===== config.mk =====
export PLATFORM = ihp-sg13g2
export DESIGN_NAME = chan_mux_rr
export DESIGN_NICKNAME = d
export VERILOG_FILES = /design/src/rtl/chan_mux_rr_pkg.sv /design/src/rtl/rr_arbiter.sv /design/src/rtl/chan_mux_rr.sv
export SDC_FILE = /design/constraint.sdc
export NUM_CORES = 1
export LEC_CHECK = 0
export ABC_AREA = 1
export BUFFER_PORTS_ARGS = -buffer_cell sg13g2_buf_2
export CORE_MARGIN = 20
export CORE_UTILIZATION = 50
export DETAILED_ROUTE_END_ITERATION = 7
export HOLD_SLACK_MARGIN = 0.1
export PLACE_DENSITY = 0.82
export SLEW_MARGIN = 20
export SYNTH_ARGS = -nofsm -noshare
export SYNTH_HDL_FRONTEND = slang
export SYNTH_SLANG_ARGS = --single-unit
export TNS_END_PERCENT = 1

===== constraint.sdc =====
create_clock -name clk -period 2.2 [get_ports clk]
set_input_delay 0 -clock clk [delete_from_list [all_inputs] [get_ports clk]]
set_output_delay 0 -clock clk [all_outputs]
set_load 0.02 [all_outputs]

===== src/rtl/chan_mux_rr_pkg.sv =====
// Shared definitions for the chan_mux_rr stream multiplexer.
// Mode encoding and the round-robin pointer advance rule.
package chan_mux_rr_pkg;

   localparam logic MODE_FIXED = 1'b0;
   localparam logic MODE_RR    = 1'b1;

   // Pointer moves one past the granted channel, wrapping at nch-1.
   function automatic int unsigned rr_next(input int unsigned idx, input int unsigned nch);
      return (idx == nch - 1) ? 0 : idx + 1;
   endfunction

endpackage


===== src/rtl/rr_arbiter.sv =====
// Combinational rotate-priority arbiter: grants the first requester at or after ptr,
// wrapping to channel 0. The pointer itself is owned by the caller.
module rr_arbiter #(
   parameter int unsigned NCH = 8,
   localparam int unsigned SW = $clog2(NCH)
) (
   input  logic [NCH-1:0] req,
   input  logic [SW-1:0]  ptr,
   input  logic           en,
   output logic [NCH-1:0] gnt_onehot,
   output logic [SW-1:0]  gnt_idx,
   output logic           gnt_any
);

   logic [NCH-1:0] hi_mask;
   logic [NCH-1:0] req_hi;
   logic [NCH-1:0] pick;

   always_comb begin
      hi_mask = '0;
      for (int j = 0; j < NCH; j++) begin
         hi_mask[j] = (j >= int'(ptr));
      end
   end

   assign req_hi = req & hi_mask;

   // Requests at/above ptr win; otherwise fall back to the lowest overall (the wrap).
   always_comb begin
      gnt_onehot = '0;
      gnt_idx    = '0;
      gnt_any    = 1'b0;
      pick       = '0;
      if (en) begin
         pick = (|req_hi) ? req_hi : req;
         for (int j = NCH - 1; j >= 0; j--) begin
            if (pick[j]) begin
               gnt_idx = SW'(j);
            end
         end
         gnt_any    = |pick;
         gnt_onehot = pick & (~pick + 1'b1);
      end
   end

endmodule


===== src/rtl/chan_mux_rr.sv =====
// NCH-channel registered stream multiplexer with valid/ready handshake and
// selectable fixed-select or round-robin arbitration.
module chan_mux_rr
   import chan_mux_rr_pkg::*;
#(
   parameter int unsigned NCH = 8,
   parameter int unsigned W   = 8,
   localparam int unsigned SW = $clog2(NCH)
) (
   input  logic             clk,
   input  logic             rst_n,
   input  logic             mode,
   input  logic [SW-1:0]    sel,
   input  logic [NCH*W-1:0] in_data,
   input  logic [NCH-1:0]   in_valid,
   output logic [NCH-1:0]   in_ready,
   output logic [W-1:0]     out_data,
   output logic             out_valid,
   input  logic             out_ready,
   output logic [SW-1:0]    out_ch
);

   localparam logic [SW:0] NchW = (SW + 1)'(NCH);

   logic [SW-1:0]  ptr_q, ptr_d;
   logic           out_valid_q, out_valid_d;
   logic [W-1:0]   out_data_q, out_data_d;
   logic [SW-1:0]  out_ch_q, out_ch_d;

   logic           is_rr;
   logic           sel_ok;
   logic           fix_any;
   logic [NCH-1:0] fix_onehot;
   logic [NCH-1:0] rr_onehot;
   logic [SW-1:0]  rr_idx;
   logic           rr_any;
   logic           gnt_any;
   logic [SW-1:0]  gnt_idx;
   logic [NCH-1:0] gnt_onehot;
   logic           can_load;
   logic           load;
   logic [W-1:0]   mux_data;

   assign is_rr  = (mode == MODE_RR);
   assign sel_ok = ({1'b0, sel} < NchW);

   rr_arbiter #(
      .NCH (NCH)
   ) u_arb (
      .req        (in_valid),
      .ptr        (ptr_q),
      .en         (is_rr),
      .gnt_onehot (rr_onehot),
      .gnt_idx    (rr_idx),
      .gnt_any    (rr_any)
   );

   // Out-of-range sel never grants, even when NCH is not a power of two.
   always_comb begin
      fix_any    = 1'b0;
      fix_onehot = '0;
      if (sel_ok) begin
         fix_any = in_valid[sel];
      end
      for (int j = 0; j < NCH; j++) begin
         fix_onehot[j] = fix_any && (sel == SW'(j));
      end
   end

   always_comb begin
      gnt_any    = fix_any;
      gnt_idx    = sel;
      gnt_onehot = fix_onehot;
      if (is_rr) begin
         gnt_any    = rr_any;
         gnt_idx    = rr_idx;
         gnt_onehot = rr_onehot;
      end
   end

   assign can_load = !out_valid_q || out_ready;
   assign load     = gnt_any && can_load;
   assign in_ready = gnt_onehot & {NCH{can_load}};

   always_comb begin
      mux_data = '0;
      for (int k = 0; k < NCH; k++) begin
         if (gnt_idx == SW'(k)) begin
            mux_data = in_data[k*W +: W];
         end
      end
   end

   // Data/ch hold their last value after a drain; only valid falls.
   always_comb begin
      out_valid_d = load || (out_valid_q && !out_ready);
      out_data_d  = out_data_q;
      out_ch_d    = out_ch_q;
      ptr_d       = ptr_q;
      if (load) begin
         out_data_d = mux_data;
         out_ch_d   = gnt_idx;
         if (is_rr) begin
            ptr_d = SW'(rr_next(32'(gnt_idx), NCH));
         end
      end
   end

   always_ff @(posedge clk or negedge rst_n) begin
      if (!rst_n) begin
         ptr_q       <= '0;
         out_valid_q <= 1'b0;
         out_data_q  <= '0;
         out_ch_q    <= '0;
      end else begin
         ptr_q       <= ptr_d;
         out_valid_q <= out_valid_d;
         out_data_q  <= out_data_d;
         out_ch_q    <= out_ch_d;
      end
   end

   assign out_valid = out_valid_q;
   assign out_data  = out_data_q;
   assign out_ch    = out_ch_q;

endmodule


==> results of run 1 <==
placed cells by master (no fill, tap or decap):
cell	instances
buf_2	100
nor2b_1	60
nand2_1	48
nor2_1	41
nand3_1	37
inv_1	32
buf_1	16
dfrbpq_1	15
o21ai_1	11
a21oi_1	11
nand2b_1	10
nor3_1	10
buf_4	9
nand2_2	8
nor2_2	8
nand4_1	7
a21oi_2	6
nor3_2	5
nor2b_2	4
a22oi_1	3
and2_1	2
dlygate4sd3_1	2
inv_2	1
nand3b_1	1
sequential cells by signal (all words and copies together), names as in the netlist:
name	count
out_ch	3
out_data	8
out_valid	1
ptr_q	3
area by class of cell:
type | count | area (µm²)
clock buffers | 5 | 72.6
clock inverters | 1 | 5.44
fillers | 391 | 2050
inverters | 32 | 176
multi-input cells | 272 | 2440
flip-flops and latches | 15 | 735
repair buffers | 122 | 1110
per-stage QoR:
stage / TNS, ns / utilization [%] / instance area (µm²)
CTS: 0 / 67.5 / 4450
finish: 0 / 68.9 / 4540
floorplan: 0 / - / 3460
global placement: 0 / 65.8 / 4340
global route: -0.0231 / 68.9 / 4540
detailed placement: 0 / 65.8 / 4340
logic make-up (layout without fill, tap and decap cells):
group,Yosys count,count (layout),share of synthesized area (%)
buf+inv,41,160,8.60
flops,15,15,21.2
compound gates,31,31,8.91
simple gates,241,241,61.3
worst paths after layout:
path / startpoint / endpoint / slack (ns) / cells after the start
max reg2reg: ptr_q[2] / out_data[3] / 0.17 / 18
min in group asynchronous: rst_n / out_data[1] / 0.38 / 2
min: in_data[21] / out_data[5] / 0.15 / 5
min reg2reg: out_ch[0] / out_ch[0] / 0.29 / 2
max: ptr_q[2] / out_data[3] / 0.17 / 18
max in group asynchronous: rst_n / out_data[2] / 1.37 / 4
synth_stat cells (all sizes together):
cell	n
nand2b	10
buf	9
and2	2
o21ai	11
inv	32
nand3b	1
a21oi	17
nand3	37
nor3	15
nor2	49
nor2b	64
a22oi	3
nand2	56
nand4	7
dfrbpq	15
what timing repair did:
item / CTS / global route
gates resized for setup: 0 / 3
setup buffers: 0 / 7
hold endpoints to repair: 4 / 0
hold buffers: 2 / 0
setup endpoints to repair: 0 / 12
layer usage:
layer | track usage (%) | up-vias | part of all wire (%)
Metal1 | - | 1300 | -
Metal2 | 20.8 | 1074 | 50
Metal5 | 0 | - | 0
Metal4 | 0 | 0 | 1.2
Metal3 | 15.0 | 38 | 48
tightest hold or removal path, stage by stage:
cell     delay (ns)
buf_2          0.06
nand2_1        0.05
nand3_1        0.06
nor3_2         0.06
nor2b_2        0.04
report_power, final:
part           total (W)  switching, W  internal, W
combinational   0.000802      0.000464     0.000338
clock           0.000142     0.0000580    0.0000843
sequential      0.000565     0.0000512     0.000514
==> flow_metrics.py, run 1 <==
metrics = {
    "run_status": {
        "status": "completed",
    },
    "critical_path": {
        "critPathCaptureType": "flop",
        "required_ns": 2.26,
        "slowest_delay_ns": 0.28,
        "startpoint_type": "flop",
        "cp_max_fo": 7,
        "cp.arrival_ns": 2.09,
        "worst-path-buf-inv": 4,
        "crit_chain": "inv_1 > a21oi_1 > nand2_1 > inv_1 > nand2_1 > nor2_2 > a21oi_2 > inv_2 > nor2_2 > nand2_2 > nand2_1 > nand2_2 > buf_1 > nor2_1 > nand3_1 > nand3_1 > nor3_2 > nor2b_2",
        "crit_family": "simple AND/OR/NAND/NOR gates",
        "slowest_stage": "dfrbpq_1",
        "worstSetupPathType": "reg2reg",
        "crit_top_cell": "nand2_1",
    },
    "die": {
        "start_util_pct": 52.5,
        "die_area_mm2": 0.0152,
        "nWellTaps": 0,
        "die_h_um": 123,
        "io_pins": 99,
        "core_mm2": 0.00659,
        "fp.dieW_um": 123,
        "std_cell_rows": 21,
    },
    "finish": {
        "antennaDiodeCount": 0,
        "fin_nets": 527,
        "syn_to_final_growth_pct": 31.2,
        "layout.cells.non_filler": 447,
        "layout-drive-gt1-share_pct": 31.5,
    },
    "routing": {
        "drcViolationCount": 0,
        "vias": 2412,
        "wl_metal2_mm": 5.04,
        "final_antenna_net_count": 0,
        "wl_metal3_mm": 4.83,
        "dr.first_iter.drc_count": 122,
        "wl_mm": 9.99,
        "dr_wl_metal4_um": 122,
        "wire_per_inst_um": 22.4,
        "viasPerCell": 5.40,
        "drt-pass1-iter-count": 4,
    },
    "placement": {
        "io_buffers": 98,
        "dpl.hpwl_mm": 8.52,
        "place_ws_ns": 0.127,
        "place_inst": 432,
        "routabilityCongestion": 0.589,
    },
    "synth": {
        "yosysUniqueCellTypes": 23,
        "ys_seq_area_share_pct": 21.2,
        "synth_cells": 328,
        "synth_top_area_share_pct": 21.2,
        "ys_seq_elements": 15,
        "synth_top_cell_by_area": "dfrbpq_1",
        "yosys_warnings": 1,
        "synth_area_leaders": "dfrbpq_1, nor2b_1, nand2_1",
        "synth_area_mm2": 0.00346,
        "syn_area_per_cell_um2": 10.6,
        "synth_nets": 407,
    },
    "grt": {
        "grt_max_degree": 9,
        "grt_pass1_vias": 2483,
        "antenna_found_initial": 0,
        "gr-total-overflow": 0,
        "grt_usage_pct": 8.77,
        "grt_pass1_wl_mm": 15.4,
    },
    "sta": {
        "skew_ns": 0.00191,
        "drv_fanout": 0,
        "worst_slew_pin_slew_ns": 0.251,
        "rsz0062_at_grt": "true",
        "fin_crit_sh_pct": 92.4,
        "setup_viol": 0,
        "max_freq_ghz": 0.492,
        "slew_viol_final": 0,
        "finalWorstSetupSlack_ns": 0.168,
        "period_minus_slack_ns": 2.03,
        "report.final.hold_viol_count": 0,
        "hold-worst-slack_ns": 0.147,
        "relSlewSlack_pct": 90.0,
    },
    "hold_path": {
        "min_path_type": "in2reg",
    },
    "cts": {
        "cts_root_buf": "buf_4",
        "cts_sinks": 15,
        "path_clk_slew_ns": 0.04,
        "clk_latency_ns": 0.17,
        "htreeDepth": 2,
        "cts_max_path_buffers": 2,
        "cts_tree": "done",
        "cts_buffers": 5,
    },
    "pwr": {
        "leakagePower_nw": 149,
        "powerDensity_mw_per_mm2": 332,
        "total_power_w": 0.00151,
        "ir_drop_mv": 4.60,
    },
    "run": {
        "drv_cap": 0,
    },
}
Note: power is estimated with default switching activity, not from simulation.
==> run 2, diff against run 1 <==
ABC_CLOCK_PERIOD_IN_PS = 2200   (was unset)
PLACE_DENSITY = unset   (was 0.82)
PLACE_DENSITY_LB_ADDON = 0.12   (was unset)
==> run 2 against run 1 <==
Clock skew grew 0.00084 ns. Largest power group unchanged. First-iteration DRC count shrank 18%. Via count shrank 1.2%. Fmax grew 1.5%. Highest routed layer unchanged. Critical endpoint is now out_data[1]. Global-route usage is essentially flat. Clock power is essentially flat.
==> flow_metrics.py, run 2 (synthesized netlist as in run 1, its figures left out) <==
metrics = {
    "run_status": {
        "status": "completed",
    },
    "finish": {
        "layout-drive-gt1-share_pct": 31.4,
        "layout.cells.non_filler": 446,
        "final_cell_mix": "buf_2, nor2b_1, nand2_1, nor2_1, nand3_1",
        "largest_reg_flops": 8,
        "antennaDiodeCount": 0,
        "fill_cells": 404,
        "syn_to_final_growth_pct": 30.5,
        "fin_area_mm2": 0.00452,
        "final_common_cell": "buf_2",
        "fin_nets": 526,
    },
    "routing": {
        "dr.first_iter.drc_count": 100,
        "wire_per_inst_um": 22.1,
        "wl_metal2_mm": 5.14,
        "wl_metal3_mm": 4.56,
        "vias": 2384,
        "viasPerCell": 5.35,
        "final_antenna_net_count": 0,
        "drt-pass1-iter-count": 4,
        "drcViolationCount": 0,
        "wl_mm": 9.87,
        "dr_wl_metal4_um": 175,
    },
    "grt": {
        "grt_pass1_vias": 2556,
        "grt_max_degree": 9,
        "gr-total-overflow": 0,
        "grt_usage_pct": 8.77,
        "antenna_found_initial": 0,
        "grt_pass1_wl_mm": 15.4,
    },
    "pwr": {
        "leakagePower_nw": 146,
        "powerDensity_mw_per_mm2": 333,
        "total_power_w": 0.00150,
        "ir_drop_mv": 3.38,
    },
    "run": {
        "drv_cap": 0,
    },
    "sta": {
        "fin_crit_sh_pct": 91.0,
        "skew_ns": 0.00275,
        "relSlewSlack_pct": 90.3,
        "setup_viol": 0,
        "period_minus_slack_ns": 2.00,
        "report.final.hold_viol_count": 0,
        "fin_tns_setup_ns": 0,
        "max_freq_ghz": 0.500,
        "worst_slew_pin_slew_ns": 0.242,
        "slew_viol_final": 0,
        "finalWorstSetupSlack_ns": 0.198,
        "drv_fanout": 0,
    },
    "die": {
        "io_pins": 99,
        "die_area_mm2": 0.0152,
        "core_mm2": 0.00659,
        "die_h_um": 123,
        "nWellTaps": 0,
        "start_util_pct": 52.5,
        "fp.dieW_um": 123,
        "std_cell_rows": 21,
    },
    "critical_path": {
        "cp_max_fo": 8,
        "worstSetupPathType": "reg2reg",
        "startpoint_type": "flop",
        "r2r_cells": 17,
        "r2r-end": "out_data[1]",
        "rr_startpoint": "ptr_q[2]",
        "setup.worst_path.start": "ptr_q[2]",
        "required_ns": 2.26,
        "critPathCaptureType": "flop",
        "cp.arrival_ns": 2.06,
        "rrSetupSlack_ns": 0.20,
    },
    "hold_path": {
        "min_path_type": "in2reg",
        "whs_path_depth": 4,
        "holdPathEnd": "out_valid",
        "hold_start": "out_ready",
    },
    "cts": {
        "cts_sinks": 15,
        "cts_max_path_buffers": 2,
        "clk_latency_ns": 0.18,
        "cts_root_buf": "buf_4",
        "cts_tree": "done",
        "htreeDepth": 2,
        "path_clk_slew_ns": 0.03,
        "cts_buffers": 5,
    },
    "placement": {
        "place_ws_ns": 0.123,
        "io_buffers": 98,
        "place_inst": 431,
        "routabilityCongestion": 0.571,
        "place_area_mm2": 0.00433,
        "dpl.hpwl_mm": 8.44,
    },
}
run 2: repair_timing:
action,in CTS,in global routing
hold buffers,1,0
hold endpoints to repair,3,0
resized for setup,0,2
setup buffers,0,9
endpoints found under the setup margin,0,8
run 2: metrics by stage:
step,utilization (%),hold slack (ns)
detailed placement,65.7,0.190
CTS,67.2,0.101
global route,68.5,0.123
floorplan,-,0.0970
global placement,65.7,0.188
finish,68.5,0.0906
run 2: worst max path at each step:
stage / cells after the start / end
5_1_grt: 14 / out_data[3]
3_3_place_gp: 16 / out_data[0]
2_1_floorplan: 18 / out_data[3]
6_report: 17 / out_data[1]
4_1_cts: 16 / out_data[0]
3_5_place_dp: 16 / out_data[0]
run 2: layer usage:
layer | share of wire, % | vias up | global-route usage, %
Metal2 | 52 | 1049 | 21.1
Metal5 | 0 | - | 0
Metal1 | - | 1299 | -
Metal4 | 1.8 | 0 | 0
Metal3 | 46 | 36 | 14.8
run 2: area by class of cell:
class | count | area (µm²) | area share, %
clock inverter | 1 | 5.44 | 0.121
timing repair buffer | 121 | 1090 | 24.1
inverter | 32 | 176 | 3.90
sequential | 15 | 735 | 16.3
clock buffer | 5 | 72.6 | 1.61
multi-input combinational | 272 | 2440 | 54.0
run 2: critical path, stage by stage (launching register included):
cell      delay, ns
dfrbpq_1       0.27
inv_1          0.09
a21oi_1        0.08
nand2_1        0.09
a21oi_2        0.11
nand2_1        0.09
a21oi_1        0.16
inv_1          0.06
nor2_1         0.09
a21oi_1        0.07
nor2b_2        0.15
nand3_1        0.05
buf_1          0.18
nor2b_1        0.07
nor2_1         0.07
nand3_1        0.09
nor2b_1        0.10
nor2b_1        0.05
run 2: power breakdown:
group | internal, W | total [W] | switching [W]
Sequential | 0.000514 | 0.000564 | 0.0000500
Combinational | 0.000335 | 0.000795 | 0.000459
Clock | 0.0000844 | 0.000145 | 0.0000608
==> run 3, diff against run 2 <==
ABC_CLOCK_PERIOD_IN_PS = 2000   (was 2200)
clock period = 2 ns   (was 2.2 ns; I/O delays follow)
==> run 3 against run 2 <==
Cell area grew 3.9%. Worst setup slack lost 0.077 ns. Register-to-register slack lost 0.08 ns. First-iteration DRC count grew 13%. Total power grew 14%. Clock-buffer cell count is the same. Global-route usage is essentially flat. Clock power grew 10%. Largest power group unchanged.
==> flow_metrics.py, run 3 (synthesized netlist as in run 1, its figures left out) <==
metrics = {
    "run_status": {
        "status": "completed",
    },
    "grt": {
        "grt_max_degree": 9,
        "grt_pass1_wl_mm": 15.3,
        "antenna_found_initial": 0,
        "grt_usage_pct": 8.77,
        "grt_pass1_vias": 2566,
        "gr-total-overflow": 0,
    },
    "sta": {
        "relSlewSlack_pct": 90.3,
        "hold-worst-slack_ns": 0.144,
        "finalWorstSetupSlack_ns": 0.122,
        "max_freq_ghz": 0.532,
        "setup_viol": 0,
        "report.final.hold_viol_count": 0,
        "slew_viol_final": 0,
        "worst_slew_pin_slew_ns": 0.244,
        "fin_crit_sh_pct": 93.9,
        "period_minus_slack_ns": 1.88,
        "fin_tns_setup_ns": 0,
        "drv_fanout": 0,
        "skew_ns": 0.00226,
    },
    "die": {
        "io_pins": 99,
        "std_cell_rows": 21,
        "start_util_pct": 52.5,
        "fp.dieW_um": 123,
        "core_mm2": 0.00659,
        "die_h_um": 123,
        "nWellTaps": 0,
        "die_area_mm2": 0.0152,
    },
    "pwr": {
        "p_seq_share_pct": 36.3,
        "p_int_w": 0.00107,
        "powerDensity_mw_per_mm2": 366,
        "swShare_pct": 38.0,
        "p_comb_share_pct": 54.4,
        "clkPwrFrac_pct": 9.3,
        "p_sw_w": 0.000652,
        "leakagePower_nw": 145,
        "ir_drop_mv": 4.63,
    },
    "hold_path": {
        "whs_path_depth": 5,
        "min_path_type": "in2reg",
    },
    "routing": {
        "drt-pass1-iter-count": 4,
        "wire_per_inst_um": 22.1,
        "drcViolationCount": 0,
        "viasPerCell": 5.45,
        "final_antenna_net_count": 0,
        "wl_mm": 10.2,
        "dr.first_iter.drc_count": 113,
        "vias": 2522,
    },
    "finish": {
        "fill_cells": 353,
        "fin_nets": 543,
        "final_common_cell": "buf_2",
        "largest_reg_flops": 8,
        "final_cell_mix": "buf_2, nor2b_1, nand2_1, nor2_1, nand3_1",
        "antennaDiodeCount": 0,
        "layout-drive-gt1-share_pct": 33.0,
        "fin_area_mm2": 0.00469,
        "register_area_um2": 737,
        "syn_to_final_growth_pct": 35.5,
        "multi_input_area_mm2": 0.00246,
    },
    "cts": {
        "cts_max_path_buffers": 2,
        "clk_latency_ns": 0.18,
        "cts_root_buf": "buf_4",
        "htreeDepth": 2,
        "cts_sinks": 15,
        "cts_tree": "done",
        "path_clk_slew_ns": 0.03,
        "cts_buffers": 5,
    },
    "placement": {
        "io_buffers": 98,
        "dpl.hpwl_mm": 8.49,
        "place_area_mm2": 0.00440,
        "place_ws_ns": -0.000362,
        "routabilityCongestion": 0.572,
    },
    "critical_path": {
        "r2r_cells": 20,
        "worstSetupPathType": "reg2reg",
        "cp_max_fo": 7,
        "cp.arrival_ns": 1.94,
        "critPathCaptureType": "flop",
        "crit_chain": "inv_1 > nand2_1 > nor2_1 > nor2_1 > nand2_2 > nor2_2 > a21oi_2 > inv_2 > nor2_2 > nand2_2 > nor2_2 > nor2_2 > buf_1 > nand3_1 > buf_4 > nor2b_1 > nor2_1 > nand2_1 > nor3_2 > nor2b_2",
        "crit_top_cell": "nor2_2",
        "slowest_stage": "dfrbpq_2",
        "startpoint_type": "flop",
        "slowest_delay_ns": 0.23,
        "required_ns": 2.06,
    },
    "run": {
        "drv_cap": 0,
    },
}
[run 3: cell types whose count changed in the layout (fill, tap and decap cells not counted), sizes merged]
| cell | before | now |
|---|---|---|
| buf | 125 | 141 |
| dlygate4sd3 | 1 | 2 |
[run 3: worst max-delay path: cells and delay by family, from the launching register on]
family,cells,cell delay (ns)
simple gates,15,1.08
flops,1,0.23
compound gates,1,0.10
buf+inv,4,0.36
[run 3: area by class of cell]
cell class,instances,share of cell area (%)
clock buffer,5,1.55
clock inverter,1,0.116
inverter,32,3.75
multi-input combinational,272,52.4
sequential,15,15.7
timing repair buffer,138,26.5
[run 3: metal layers]
metal	wire length (µm)	track usage, %	vias to the layer above
Metal5	19	0	-
Metal4	259	0	2
Metal3	4740	15.1	70
Metal2	5220	20.6	1112
Metal1	-	-	1338
[run 3: metrics by stage]
stage                     total power (W)  util [%]  std cells
final                             0.00172      71.2        463
after global routing              0.00183      71.2        463
after CTS                         0.00165      68.4        447
after floorplan                   0.00121         -        328
after detailed placement          0.00149      66.7        439
after global placement            0.00147      66.7        439
[run 3: repair_timing]
action                                 CTS  global route
setup endpoints to repair                4            13
pin swaps                                0             8
setup buffers                            0            16
endpoints found under the hold margin    8             0
hold buffers                             2             0
gates resized for setup                  1            12
[run 3: path summary, 6_finish.rpt]
check	startpoint	endpoint	slack [ns]
min reg2reg	out_ch[1]	out_ch[1]	0.30
max reg2reg	ptr_q[2]	out_data[5]	0.12
max in group asynchronous	rst_n	out_ch[2]	1.28
min in group asynchronous	rst_n	out_data[7]	0.42
max	ptr_q[2]	out_data[5]	0.12
min	in_data[20]	out_data[4]	0.14
[run 3: power groups by stage]
stage	sequential, W	clock [W]	combinational [W]
after floorplan	0.000668	0	0.000540
after global placement	0.000622	0	0.000850
after detailed placement	0.000625	0	0.000861
after CTS	0.000621	0.000163	0.000869
after global routing	0.000634	0.000174	0.00102
final	0.000623	0.000160	0.000934
